--- config.mk ---
export PLATFORM = asap7
export DESIGN_NAME = ahb_apb_bridge
export DESIGN_NICKNAME = d
export VERILOG_FILES = /design/src/rtl/ahb_apb_bridge.sv
export SDC_FILE = /design/constraint.sdc
export NUM_CORES = 1
export LEC_CHECK = 0
export ABC_AREA = 1
export BUFFER_PORTS_ARGS = -buffer_cell BUFx2_ASAP7_75t_R
export CAP_MARGIN = 25
export CELL_PAD_IN_SITES_DETAIL_PLACEMENT = 1
export CELL_PAD_IN_SITES_GLOBAL_PLACEMENT = 2
export CORE_UTILIZATION = 35
export CORNER = TC
export CTS_CLUSTER_SIZE = 25
export DETAILED_ROUTE_END_ITERATION = 10
export GPL_TIMING_DRIVEN = 0
export HOLD_SLACK_MARGIN = 6.0
export PLACE_DENSITY_LB_ADDON = 0.08
export RECOVER_POWER = 100
export SLEW_MARGIN = 20
export SYNTH_ARGS = -nofsm -noshare
export SYNTH_HDL_FRONTEND = slang
export SYNTH_SLANG_ARGS = --single-unit
--- constraint.sdc ---
# times in ps, capacitances in fF
create_clock -name HCLK -period 410 [get_ports HCLK]
set_clock_uncertainty 5 [all_clocks]
set_input_delay 61.5 -clock HCLK [delete_from_list [all_inputs] [get_ports HCLK]]
set_output_delay 61.5 -clock HCLK [all_outputs]
set_load 0.5 [all_outputs]
--- src/rtl/ahb_apb_bridge.sv ---
`default_nettype none
// ============================================================================
// Module      : ahb_apb_bridge
// Description : AHB-Lite slave to APB2 master bridge, single HCLK domain.
//               Define AHB_APB_ALIGN_CHECK_EN to enable the misaligned-address
//               ERROR response.
// Revision    : 1.0
// ============================================================================
module ahb_apb_bridge #(
    parameter int ADDR_WIDTH = 32,
    parameter int DATA_WIDTH = 32
) (
    input  logic                  HCLK,
    input  logic                  HRESETn,
    input  logic                  HSEL,
    input  logic [ADDR_WIDTH-1:0] HADDR,
    input  logic [1:0]            HTRANS,
    input  logic                  HWRITE,
    input  logic                  HREADY_IN,
    input  logic [DATA_WIDTH-1:0] HWDATA,
    output logic [DATA_WIDTH-1:0] HRDATA,
    output logic                  HRESP,
    output logic                  HREADY_OUT,
    input  logic [DATA_WIDTH-1:0] PRDATA,
    output logic                  PSEL,
    output logic                  PENABLE,
    output logic [ADDR_WIDTH-1:0] PADDR,
    output logic                  PWRITE,
    output logic [DATA_WIDTH-1:0] PWDATA
);

    localparam logic [2:0] c_ST_IDLE   = 3'd0;
    localparam logic [2:0] c_ST_WDATA  = 3'd1;
    localparam logic [2:0] c_ST_SETUP  = 3'd2;
    localparam logic [2:0] c_ST_ACCESS = 3'd3;
    localparam logic [2:0] c_ST_ERR1   = 3'd4;
    localparam logic [2:0] c_ST_ERR2   = 3'd5;

    localparam logic [1:0] c_HTRANS_NONSEQ = 2'b10;
    localparam logic [1:0] c_HTRANS_SEQ    = 2'b11;

    logic [2:0]            r_state;
    logic [2:0]            w_next_state;
    logic [DATA_WIDTH-1:0] r_hrdata;
    logic                  w_req;
    logic                  w_can_accept;
    logic                  w_misaligned;
    logic                  w_accept;

    assign w_req = HSEL && ((HTRANS == c_HTRANS_NONSEQ) || (HTRANS == c_HTRANS_SEQ))
                   && HREADY_IN && HREADY_OUT;

    // New address phases are taken only where a transfer may start.
    assign w_can_accept = (r_state == c_ST_IDLE) || (r_state == c_ST_ACCESS);

`ifdef AHB_APB_ALIGN_CHECK_EN
    assign w_misaligned = |HADDR[1:0];
`else
    assign w_misaligned = 1'b0;
`endif

    assign w_accept = w_req && w_can_accept && !w_misaligned;

    always_ff @(posedge HCLK) begin
        if (!HRESETn) begin
            r_state <= c_ST_IDLE;
        end else begin
            r_state <= w_next_state;
        end
    end

    always_comb begin
        w_next_state = c_ST_IDLE;
        case (r_state)
            c_ST_IDLE, c_ST_ACCESS: begin
                if (w_req && w_can_accept) begin
                    if (w_misaligned) begin
                        w_next_state = c_ST_ERR1;
                    end else if (HWRITE) begin
                        w_next_state = c_ST_WDATA;
                    end else begin
                        w_next_state = c_ST_SETUP;
                    end
                end
            end
            c_ST_WDATA: w_next_state = c_ST_SETUP;
            c_ST_SETUP: w_next_state = c_ST_ACCESS;
            c_ST_ERR1:  w_next_state = c_ST_ERR2;
            c_ST_ERR2:  w_next_state = c_ST_IDLE;
            default:    w_next_state = c_ST_IDLE;
        endcase
    end

    always_comb begin
        PSEL       = 1'b0;
        PENABLE    = 1'b0;
        HREADY_OUT = 1'b1;
        HRESP      = 1'b0;
        case (r_state)
            c_ST_WDATA: HREADY_OUT = 1'b0;
            c_ST_SETUP: begin
                PSEL       = 1'b1;
                HREADY_OUT = 1'b0;
            end
            c_ST_ACCESS: begin
                PSEL    = 1'b1;
                PENABLE = 1'b1;
            end
`ifdef AHB_APB_ALIGN_CHECK_EN
            c_ST_ERR1: begin
                HRESP      = 1'b1;
                HREADY_OUT = 1'b0;
            end
            c_ST_ERR2: HRESP = 1'b1;
`endif
            default: ;
        endcase
    end

    always_ff @(posedge HCLK) begin
        if (!HRESETn) begin
            PADDR    <= '0;
            PWRITE   <= 1'b0;
            PWDATA   <= '0;
            r_hrdata <= '0;
        end else begin
            if (w_accept) begin
                PADDR  <= HADDR;
                PWRITE <= HWRITE;
            end
            if (r_state == c_ST_WDATA) begin
                PWDATA <= HWDATA;
            end
            if ((r_state == c_ST_ACCESS) && !PWRITE) begin
                r_hrdata <= PRDATA;
            end
        end
    end

    // Read data bypasses the capture register in ACCESS so HREADY_OUT and data align.
    assign HRDATA = ((r_state == c_ST_ACCESS) && !PWRITE) ? PRDATA : r_hrdata;

endmodule
`default_nettype wire

==> flow_metrics.py, run 1 <==
metrics = {
    "finish": {
        "final_nets": 926,
        "drive_above_1_share_pct": 35.14,
        "seq_area_um2": 29.16,
        "instances_no_fill": 938,
        "syn2layout_area_growth_pct": 24.67,
        "multi_input_area_um2": 40.08,
        "fin_area_um2": 100.3,
        "final_cell_mix": "BUFx2, DFFHQNx1, INVx1, AOI21x1, NAND2x1",
        "final_common_cell": "BUFx2",
        "antennaDiodeCount": 0,
        "fillers": 1513,
        "post-route-util_pct": 44.66,
    },
    "synthesis": {
        "synth-seq-cells": 100,
        "ys_warn_count": 1,
        "seq_area_frac_synth_pct": 36.26,
        "ys_types": 25,
        "synth_top_area_share_pct": 36.26,
        "syn_inst": 595,
        "yosys-top-cells-area": "DFFHQNx1, AOI21x1, NAND3x1",
        "netlist_area_um2": 80.42,
        "avgSynthCellArea_um2": 0.1352,
        "yosys.area.top_type": "DFFHQNx1",
        "async_reset_ff_share_pct": 0,
        "syn_nets": 698,
        "synth_flop_cell": "DFFHQNx1",
    },
    "detailed_routing": {
        "avgViaCountPerCell": 6.050,
        "num_vias": 5675,
        "drt_first_iter_violations": 41,
        "final_antenna_net_count": 0,
        "totalWireLength_um": 1858,
        "dr.pass1.iters": 2,
        "wl_per_cell_um": 1.981,
        "drcViolationCount": 0,
    },
    "clock_tree": {
        "cts_tree": "built",
        "clock_sinks": 100,
        "cts_resized": 0,
        "insertion_delay_ps": 67,
        "numCtsBuffers": 9,
        "cts_buffer_depth": 2,
        "clk_pin_slew_ps": 31,
        "htree_levels": 3,
        "clockRootBuffer": "BUFx4",
    },
    "place": {
        "post-dp-hpwl_um": 1487,
        "dp.cells": 906,
        "placed_area_um2": 98.28,
        "globalplace.congestion": 0.5203,
        "io_buffers": 201,
    },
    "worst_setup_path": {
        "rr_endpoint": "PADDR[25]",
        "critPathLaunch": "r_state[0]",
        "reg2reg_slack_ps": 131,
        "path_max_fanout": 10,
        "timing.rr.start": "r_state[1]",
        "start_kind": "register",
        "crit_type": "register to output pin",
        "critPathCapture": "HRDATA[15]",
        "cp.required_ps": 344,
        "arrival_ps": 306,
        "reg2reg_depth": 7,
        "end_kind": "output pin",
    },
    "global_route": {
        "grt_pass1_wl_um": 2930,
        "grt.total_usage_pct": 7.704,
        "gr-total-overflow": 0,
        "grt_pass1_vias": 5946,
        "grt_max_degree": 18,
    },
    "power_and_ir_drop": {
        "ir_drop_mv": 1.604,
        "power.leakage_nw": 96.63,
        "p_per_area_mw_per_mm2": 6196,
    },
    "timing": {
        "period_share_pct": 90.87,
        "rsz0062_at_grt": "false",
        "worst_pin_slew_ps": 74.76,
        "slew_headroom_pct": 76.64,
        "fmax_mhz": 2684,
        "min_period_ps": 372.6,
        "tns_ps": 0,
        "setup_viol": 0,
        "slew_viol_final": 0,
        "hold_ws_ps": 10.16,
        "hold_viol": 0,
    },
    "die": {
        "die_w_um": 17.16,
        "io_pins": 204,
        "chipHeight_um": 17.16,
        "rows": 55,
        "start_util_pct": 35.82,
        "die-area_um2": 294.4,
        "core_area_um2": 224.5,
    },
    "hold_path": {
        "hold_path_class": "input port to register",
    },
    "outcome": {
        "status": "finished clean",
    },
    "run": {
        "maxCapViolCount": 0,
    },
}
critical path: stages, from the launching register on:
cell and delay [ps]:
DFFHQNx1 53, BUFx2 33, INVx1 20, NAND3x1 39
BUFx6f 36, OAI21x1 17, NAND2x1 17, BUFx2 20
through the flow:
stage / total power (W) / setup WS [ps]
after CTS: 0.0006357 / 46.46
after global placement: 0.0004583 / 126.7
after detailed placement: 0.0004597 / 126.6
final: 0.0006212 / 37.43
after global routing: 0.0006412 / 17.71
after floorplan: 0.0004165 / 162.0
area by class of cell:
| type | count | area share, % |
|---|---|---|
| Multi-Input combinational cell | 342 | 39.97 |
| Sequential cell | 100 | 29.08 |
| Timing Repair Buffer | 217 | 15.78 |
| Buffer | 47 | 5.089 |
| Inverter | 105 | 4.857 |
| Tap cell | 110 | 3.199 |
| Clock buffer | 12 | 1.527 |
| Clock inverter | 4 | 0.4508 |
| Tie cell | 1 | 0.04362 |
where the power goes:
part / leakage (nW) / internal (W) / switching [W]
clock network: 2.58 / 0.0000773 / 0.000106
registers: 22.0 / 0.000302 / 0.00000244
logic: 72.1 / 0.0000517 / 0.0000821
total: 96.6 / 0.000431 / 0.000191
cells by family after synthesis:
group / Yosys count / synth area share (%)
other: 1 / 0.05439
and+or+nand+nor: 175 / 25.80
buffers and inverters: 152 / 13.63
DFF: 100 / 36.26
xor gates and xnor gates: 1 / 0.2175
AOI/OAI and AO/OA: 166 / 24.04
sequential cells by signal, summed over array words and instances, names as in the netlist:
signal	count
r_hrdata	32
PADDR	32
r_state	3
PWDATA	32
PWRITE	1
metal layers:
metal,track usage (%),vias up,wire (um)
M5,2.835,0,96
M2,16.11,2974,735
M3,15.20,265,875
M6,0,0,0
M1,-,2322,-
M4,3.528,114,150
M7,0,-,0
cell usage after synthesis (2+ instances only):
cell and n:
OAI21x1 65, BUFx12f 7, BUFx3 6, BUFx2 14
INVx2 3, NAND3x1 67, BUFx4f 6, AND2x2 2
BUFx6f 13, INVx1 99, DFFHQNx1 100, NAND2x2 3
AOI21x1 100, NAND2x1 98, NOR2x1 2
worst min-delay path by stage:
| stage | startpoint | end | slack (ps) | cells after the start |
|---|---|---|---|---|
| detailed placement | r_hrdata[11] | r_hrdata[11] | 59 | 3 |
| finish | HWDATA[19] | PWDATA[19] | 10 | 3 |
| global route | HWDATA[24] | PWDATA[24] | 6 | 3 |
| floorplan | r_hrdata[0] | r_hrdata[0] | 57 | 3 |
| global placement | PADDR[31] | PADDR[31] | 58 | 3 |
| CTS | HWDATA[23] | PWDATA[23] | 6 | 3 |
timing repair:
action,in CTS,in global routing
endpoints found under the setup margin,0,0
hold endpoints to repair,1,15
setup buffers,0,0
hold buffers,1,15
(Power assumes the default switching activity.)
==> run 2: changes to the inputs <==
--- a/config.mk
+++ b/config.mk
@@ -10,7 +10,7 @@
 export CAP_MARGIN = 25
 export CELL_PAD_IN_SITES_DETAIL_PLACEMENT = 1
 export CELL_PAD_IN_SITES_GLOBAL_PLACEMENT = 2
-export CORE_UTILIZATION = 35
+export CORE_UTILIZATION = 33
 export CORNER = TC
 export CTS_CLUSTER_SIZE = 25
 export DETAILED_ROUTE_END_ITERATION = 10
==> constraint.sdc (replaced) <==
# times in ps, capacitances in fF
create_clock -name HCLK -period 350 [get_ports HCLK]
set_clock_uncertainty 5 [all_clocks]
set_input_delay 52.5 -clock HCLK [delete_from_list [all_inputs] [get_ports HCLK]]
set_output_delay 52.5 -clock HCLK [all_outputs]
set_load 0.5 [all_outputs]
==> flow_metrics.py, run 2 (synthesized netlist as in run 1, its figures left out) <==
metrics = {
    "worst_setup_path": {
        "start_kind": "register",
        "arrival_ps": 280,
        "path_cells": "BUFx6f -> BUFx6f -> NOR3x2 -> BUFx3 -> BUFx6f -> NAND3x1 -> NAND2x1 -> BUFx2",
        "path_common_cell": "BUFx6f",
        "critPathSlowestCell": "DFFHQNx1",
        "crit_type": "register to output pin",
        "cp_slowest_stage_delay_ps": 58,
        "end_kind": "output pin",
        "cp.required_ps": 293,
        "path_max_fanout": 5,
        "reg2reg_depth": 7,
    },
    "clock_tree": {
        "htree_levels": 3,
        "numCtsBuffers": 9,
        "clk_pin_slew_ps": 30,
        "clock_sinks": 100,
        "cts_tree": "built",
        "cts_buffer_depth": 2,
        "insertion_delay_ps": 65,
        "clockRootBuffer": "BUFx4",
    },
    "detailed_routing": {
        "avgViaCountPerCell": 5.860,
        "wl_per_cell_um": 1.894,
        "final_antenna_net_count": 0,
        "dr.pass1.iters": 4,
        "totalWireLength_um": 1951,
        "num_vias": 6036,
        "drcViolationCount": 0,
        "drt_first_iter_violations": 65,
    },
    "run": {
        "maxCapViolCount": 0,
    },
    "timing": {
        "setup_viol": 0,
        "tns_ps": 0,
        "worst_pin_slew_ps": 88.35,
        "hold_viol": 0,
        "slew_viol_final": 0,
        "slew_headroom_pct": 72.39,
        "fmax_mhz": 2965,
        "min_period_ps": 337.2,
        "period_share_pct": 96.35,
    },
    "power_and_ir_drop": {
        "ir_drop_mv": 2.329,
        "power.leakage_nw": 112.3,
        "switching_power_w": 0.0002213,
        "switching_share_pct": 27.41,
        "p_per_area_mw_per_mm2": 7293,
        "combPwrFrac_pct": 23.3,
        "p_seq_share_pct": 44.2,
        "p_int_w": 0.0005859,
        "p_clk_share_pct": 32.6,
    },
    "place": {
        "post-dp-hpwl_um": 1473,
        "dp.cells": 910,
        "io_buffers": 201,
        "globalplace.congestion": 0.5391,
    },
    "global_route": {
        "grt_max_degree": 16,
        "grt_pass1_wl_um": 3007,
        "grt.total_usage_pct": 7.643,
        "grt_pass1_vias": 6211,
        "gr-total-overflow": 0,
    },
    "finish": {
        "antennaDiodeCount": 0,
        "instances_no_fill": 1030,
        "final_common_cell": "BUFx2",
        "final_nets": 1015,
        "syn2layout_area_growth_pct": 37.64,
        "largestRegisters": "PADDR: 32 flops, PWDATA: 32 flops, r_hrdata: 32 flops",
        "drive_above_1_share_pct": 42.79,
        "final_cell_mix": "BUFx2, DFFHQNx1, AOI21x1",
    },
    "die": {
        "rows": 57,
        "chipHeight_um": 17.61,
        "io_pins": 204,
        "start_util_pct": 33.60,
        "core_area_um2": 239.3,
        "die-area_um2": 310.1,
        "die_w_um": 17.61,
    },
    "hold_path": {
        "hold_path_class": "input port to register",
        "min_path_cells": 3,
    },
    "outcome": {
        "status": "finished clean",
    },
}
run 2: metrics by stage:
stage | cell area [um^2] | hold WS, ps | utilization [%] | power (W) | setup WS, ps
4_1_cts | 105.9 | 6.143 | 44.23 | 0.0008061 | 0.6175
3_3_place_gp | 98.40 | 57.84 | 41.11 | 0.0005376 | 74.72
5_1_grt | 110.7 | 6.067 | 46.25 | 0.0008339 | -1.105
2_1_floorplan | 80.42 | 54.52 | - | 0.0004879 | 111.0
3_5_place_dp | 98.40 | 58.72 | 41.11 | 0.0005387 | 72.76
6_report | 110.7 | 10.71 | 46.25 | 0.0008073 | 12.78
run 2: what timing repair did:
item	CTS	global route
gates cloned	0	6
setup endpoints to repair	30	29
endpoints found under the hold margin	65	18
resized for setup	1	31
hold buffers	65	18
pin swaps	0	13
setup buffers	0	16
run 2: cell type report:
| class | count | area [um^2] |
|---|---|---|
| fillers | 1614 | 128.7 |
| multi-input cells | 342 | 41.51 |
| flip-flops and latches | 100 | 29.16 |
| repair buffers | 306 | 23.05 |
| plain buffers | 47 | 6.124 |
| inverters | 105 | 4.899 |
| well taps | 114 | 3.324 |
| clock buffers | 15 | 2.581 |
| tie cells | 1 | 0.04374 |
run 2: routing by layer:
| layer | track usage, % | vias to the layer above | share of wire (%) | routed length (um) |
|---|---|---|---|---|
| M1 | - | 2489 | - | - |
| M6 | 0 | 0 | 0 | 0 |
| M2 | 16.22 | 3138 | 39 | 767 |
| M5 | 2.513 | 0 | 5.0 | 97 |
| M4 | 3.336 | 119 | 8.6 | 168 |
| M7 | 0 | - | 0 | 0 |
| M3 | 15.32 | 290 | 47 | 917 |
run 2: final timing paths:
kind              slack, ps           end    startpoint
setup / recovery         13     HRDATA[7]    r_state[1]
hold / removal           11  r_hrdata[18]    PRDATA[18]
setup reg to reg         90      PADDR[7]    r_state[2]
hold reg to reg          57  r_hrdata[30]  r_hrdata[30]
run 2: critical path: cells and delay by family (launching register included):
family / cells / cell delay (ps)
flip-flops: 1 / 58
AND/OR/NAND/NOR: 3 / 47
buffers and inverters: 5 / 106
run 2: power groups by stage:
stage,logic (W),registers [W],clock network [W]
after floorplan,0.000116,0.000371,0
after global placement,0.000166,0.000372,0
after detailed placement,0.000167,0.000372,0
after CTS,0.000180,0.000357,0.000269
after global routing,0.000198,0.000357,0.000279
final,0.000188,0.000357,0.000263
==> run 3: changes to the inputs <==
--- a/config.mk
+++ b/config.mk
@@ -10,7 +10,7 @@
 export CAP_MARGIN = 25
 export CELL_PAD_IN_SITES_DETAIL_PLACEMENT = 1
 export CELL_PAD_IN_SITES_GLOBAL_PLACEMENT = 2
-export CORE_UTILIZATION = 33
+export CORE_UTILIZATION = 35
 export CORNER = TC
 export CTS_CLUSTER_SIZE = 25
 export DETAILED_ROUTE_END_ITERATION = 10
@@ -18,6 +18,7 @@
 export HOLD_SLACK_MARGIN = 6.0
 export PLACE_DENSITY_LB_ADDON = 0.08
 export RECOVER_POWER = 100
+export SKIP_CTS_REPAIR_TIMING = 1
 export SLEW_MARGIN = 20
 export SYNTH_ARGS = -nofsm -noshare
 export SYNTH_HDL_FRONTEND = slang
==> constraint.sdc (replaced) <==
# times in ps, capacitances in fF
create_clock -name HCLK -period 410 [get_ports HCLK]
set_clock_uncertainty 5 [all_clocks]
set_input_delay 61.5 -clock HCLK [delete_from_list [all_inputs] [get_ports HCLK]]
set_output_delay 61.5 -clock HCLK [all_outputs]
set_load 0.5 [all_outputs]
==> flow_metrics.py, run 3 (synthesized netlist as in run 1, its figures left out) <==
metrics = {
    "timing": {
        "slew_viol_final": 0,
        "period_share_pct": 90.87,
        "worst_pin_slew_ps": 74.76,
        "setup_viol": 0,
        "min_period_ps": 372.6,
        "hold_ws_ps": 10.16,
        "slew_headroom_pct": 76.64,
        "tns_ps": 0,
        "hold_viol": 0,
        "rsz0062_at_grt": "false",
        "fmax_mhz": 2684,
    },
    "finish": {
        "fillers": 1513,
        "largestRegisters": "PADDR: 32 flops, PWDATA: 32 flops, r_hrdata: 32 flops",
        "final_common_cell": "BUFx2",
        "syn2layout_area_growth_pct": 24.67,
        "antennaDiodeCount": 0,
        "fin_area_um2": 100.3,
        "final_nets": 926,
        "final_cell_mix": "BUFx2, DFFHQNx1, INVx1, AOI21x1, NAND2x1",
        "drive_above_1_share_pct": 35.14,
    },
    "worst_setup_path": {
        "cp.required_ps": 344,
        "end_kind": "output pin",
        "arrival_ps": 306,
        "path_max_fanout": 10,
        "rr_endpoint": "PADDR[25]",
        "timing.rr.start": "r_state[1]",
        "crit_type": "register to output pin",
        "reg2reg_slack_ps": 131,
        "start_kind": "register",
        "reg2reg_depth": 7,
    },
    "place": {
        "globalplace.congestion": 0.5203,
        "post-dp-hpwl_um": 1487,
        "io_buffers": 201,
        "placed_area_um2": 98.28,
    },
    "global_route": {
        "grt_max_degree": 18,
        "grt_pass1_wl_um": 2930,
        "grt_pass1_vias": 5943,
        "gr-total-overflow": 0,
        "grt.total_usage_pct": 7.704,
    },
    "detailed_routing": {
        "wl_m3_um": 875,
        "num_vias": 5675,
        "drt_first_iter_violations": 41,
        "wl_m2_um": 735,
        "totalWireLength_um": 1858,
        "final_antenna_net_count": 0,
        "avgViaCountPerCell": 6.050,
        "wl_per_cell_um": 1.981,
        "route.m4.wl_um": 151,
        "drcViolationCount": 0,
        "dr.pass1.iters": 2,
    },
    "power_and_ir_drop": {
        "power.leakage_nw": 96.63,
        "p_int_w": 0.0004306,
        "p_seq_share_pct": 49.0,
        "p_per_area_mw_per_mm2": 6196,
        "combPwrFrac_pct": 21.6,
        "ir_drop_mv": 1.604,
        "switching_share_pct": 30.67,
        "p_clk_share_pct": 29.5,
        "switching_power_w": 0.0001905,
    },
    "clock_tree": {
        "clock_sinks": 100,
        "cts_tree": "built",
        "clk_pin_slew_ps": 31,
        "clockRootBuffer": "BUFx4",
        "cts_buffer_depth": 2,
        "numCtsBuffers": 9,
        "htree_levels": 3,
        "insertion_delay_ps": 67,
    },
    "hold_path": {
        "hold_start": "HWDATA[19]",
        "hold_path_class": "input port to register",
        "whs_endpoint": "PWDATA[19]",
        "min_path_cells": 3,
    },
    "die": {
        "start_util_pct": 35.82,
        "io_pins": 204,
        "chipHeight_um": 17.16,
        "core_area_um2": 224.5,
        "die-area_um2": 294.4,
        "rows": 55,
        "die_w_um": 17.16,
    },
    "run": {
        "maxCapViolCount": 0,
    },
    "outcome": {
        "status": "finished clean",
    },
}
[run 3: area by class of cell]
cell class              instances  area [um^2]  share of cell area [%]
multi-input cells             342        40.08                   39.97
clock inverters                 4       0.4520                  0.4508
flip-flops and latches        100        29.16                   29.08
plain buffers                  47        5.103                   5.089
tie cells                       1      0.04374                 0.04362
repair buffers                217        15.82                   15.78
inverters                     105        4.870                   4.857
clock buffers                  12        1.531                   1.527
well taps                     110        3.208                   3.199
[run 3: layer usage]
layer | track usage [%] | part of all wire [%] | up-vias
M3 | 15.20 | 47 | 265
M7 | 0 | 0 | -
M2 | 16.06 | 40 | 2974
M4 | 3.581 | 8.1 | 114
M5 | 2.835 | 5.2 | 0
M6 | 0 | 0 | 0
M1 | - | - | 2322
[run 3: critical path: stages (launching register included)]
cell      delay (ps)
DFFHQNx1          53
BUFx2             33
INVx1             20
NAND3x1           39
BUFx6f            36
OAI21x1           17
NAND2x1           17
BUFx2             20
[run 3: power by group through the flow]
stage / Combinational (W) / Clock (W) / Sequential, W
2_1_floorplan: 0.0000994 / 0 / 0.000317
3_3_place_gp: 0.000141 / 0 / 0.000317
3_5_place_dp: 0.000142 / 0 / 0.000317
4_1_cts: 0.000143 / 0.000188 / 0.000304
5_1_grt: 0.000141 / 0.000196 / 0.000304
6_report: 0.000134 / 0.000183 / 0.000304
[run 3: worst max-delay path by stage]
stage,startpoint,end,slack [ps],depth (start not counted)
finish,r_state[0],HRDATA[15],37,7
detailed placement,r_state[1],HRDATA[26],127,7
global placement,r_state[1],HRDATA[26],127,7
floorplan,r_state[1],HRDATA[10],162,6
CTS,r_state[1],HRDATA[15],46,7
global route,r_state[0],HRDATA[28],18,7
[run 3: stage by stage]
step | instances | util (%) | setup WS (ps) | total power, W
after floorplan | 595 | - | 162.0 | 0.0004165
after global placement | 906 | 43.77 | 126.7 | 0.0004583
after detailed placement | 906 | 43.77 | 126.6 | 0.0004597
after CTS | 922 | 44.66 | 46.46 | 0.0006355
after global routing | 938 | 44.66 | 17.71 | 0.0006412
final | 938 | 44.66 | 37.43 | 0.0006212
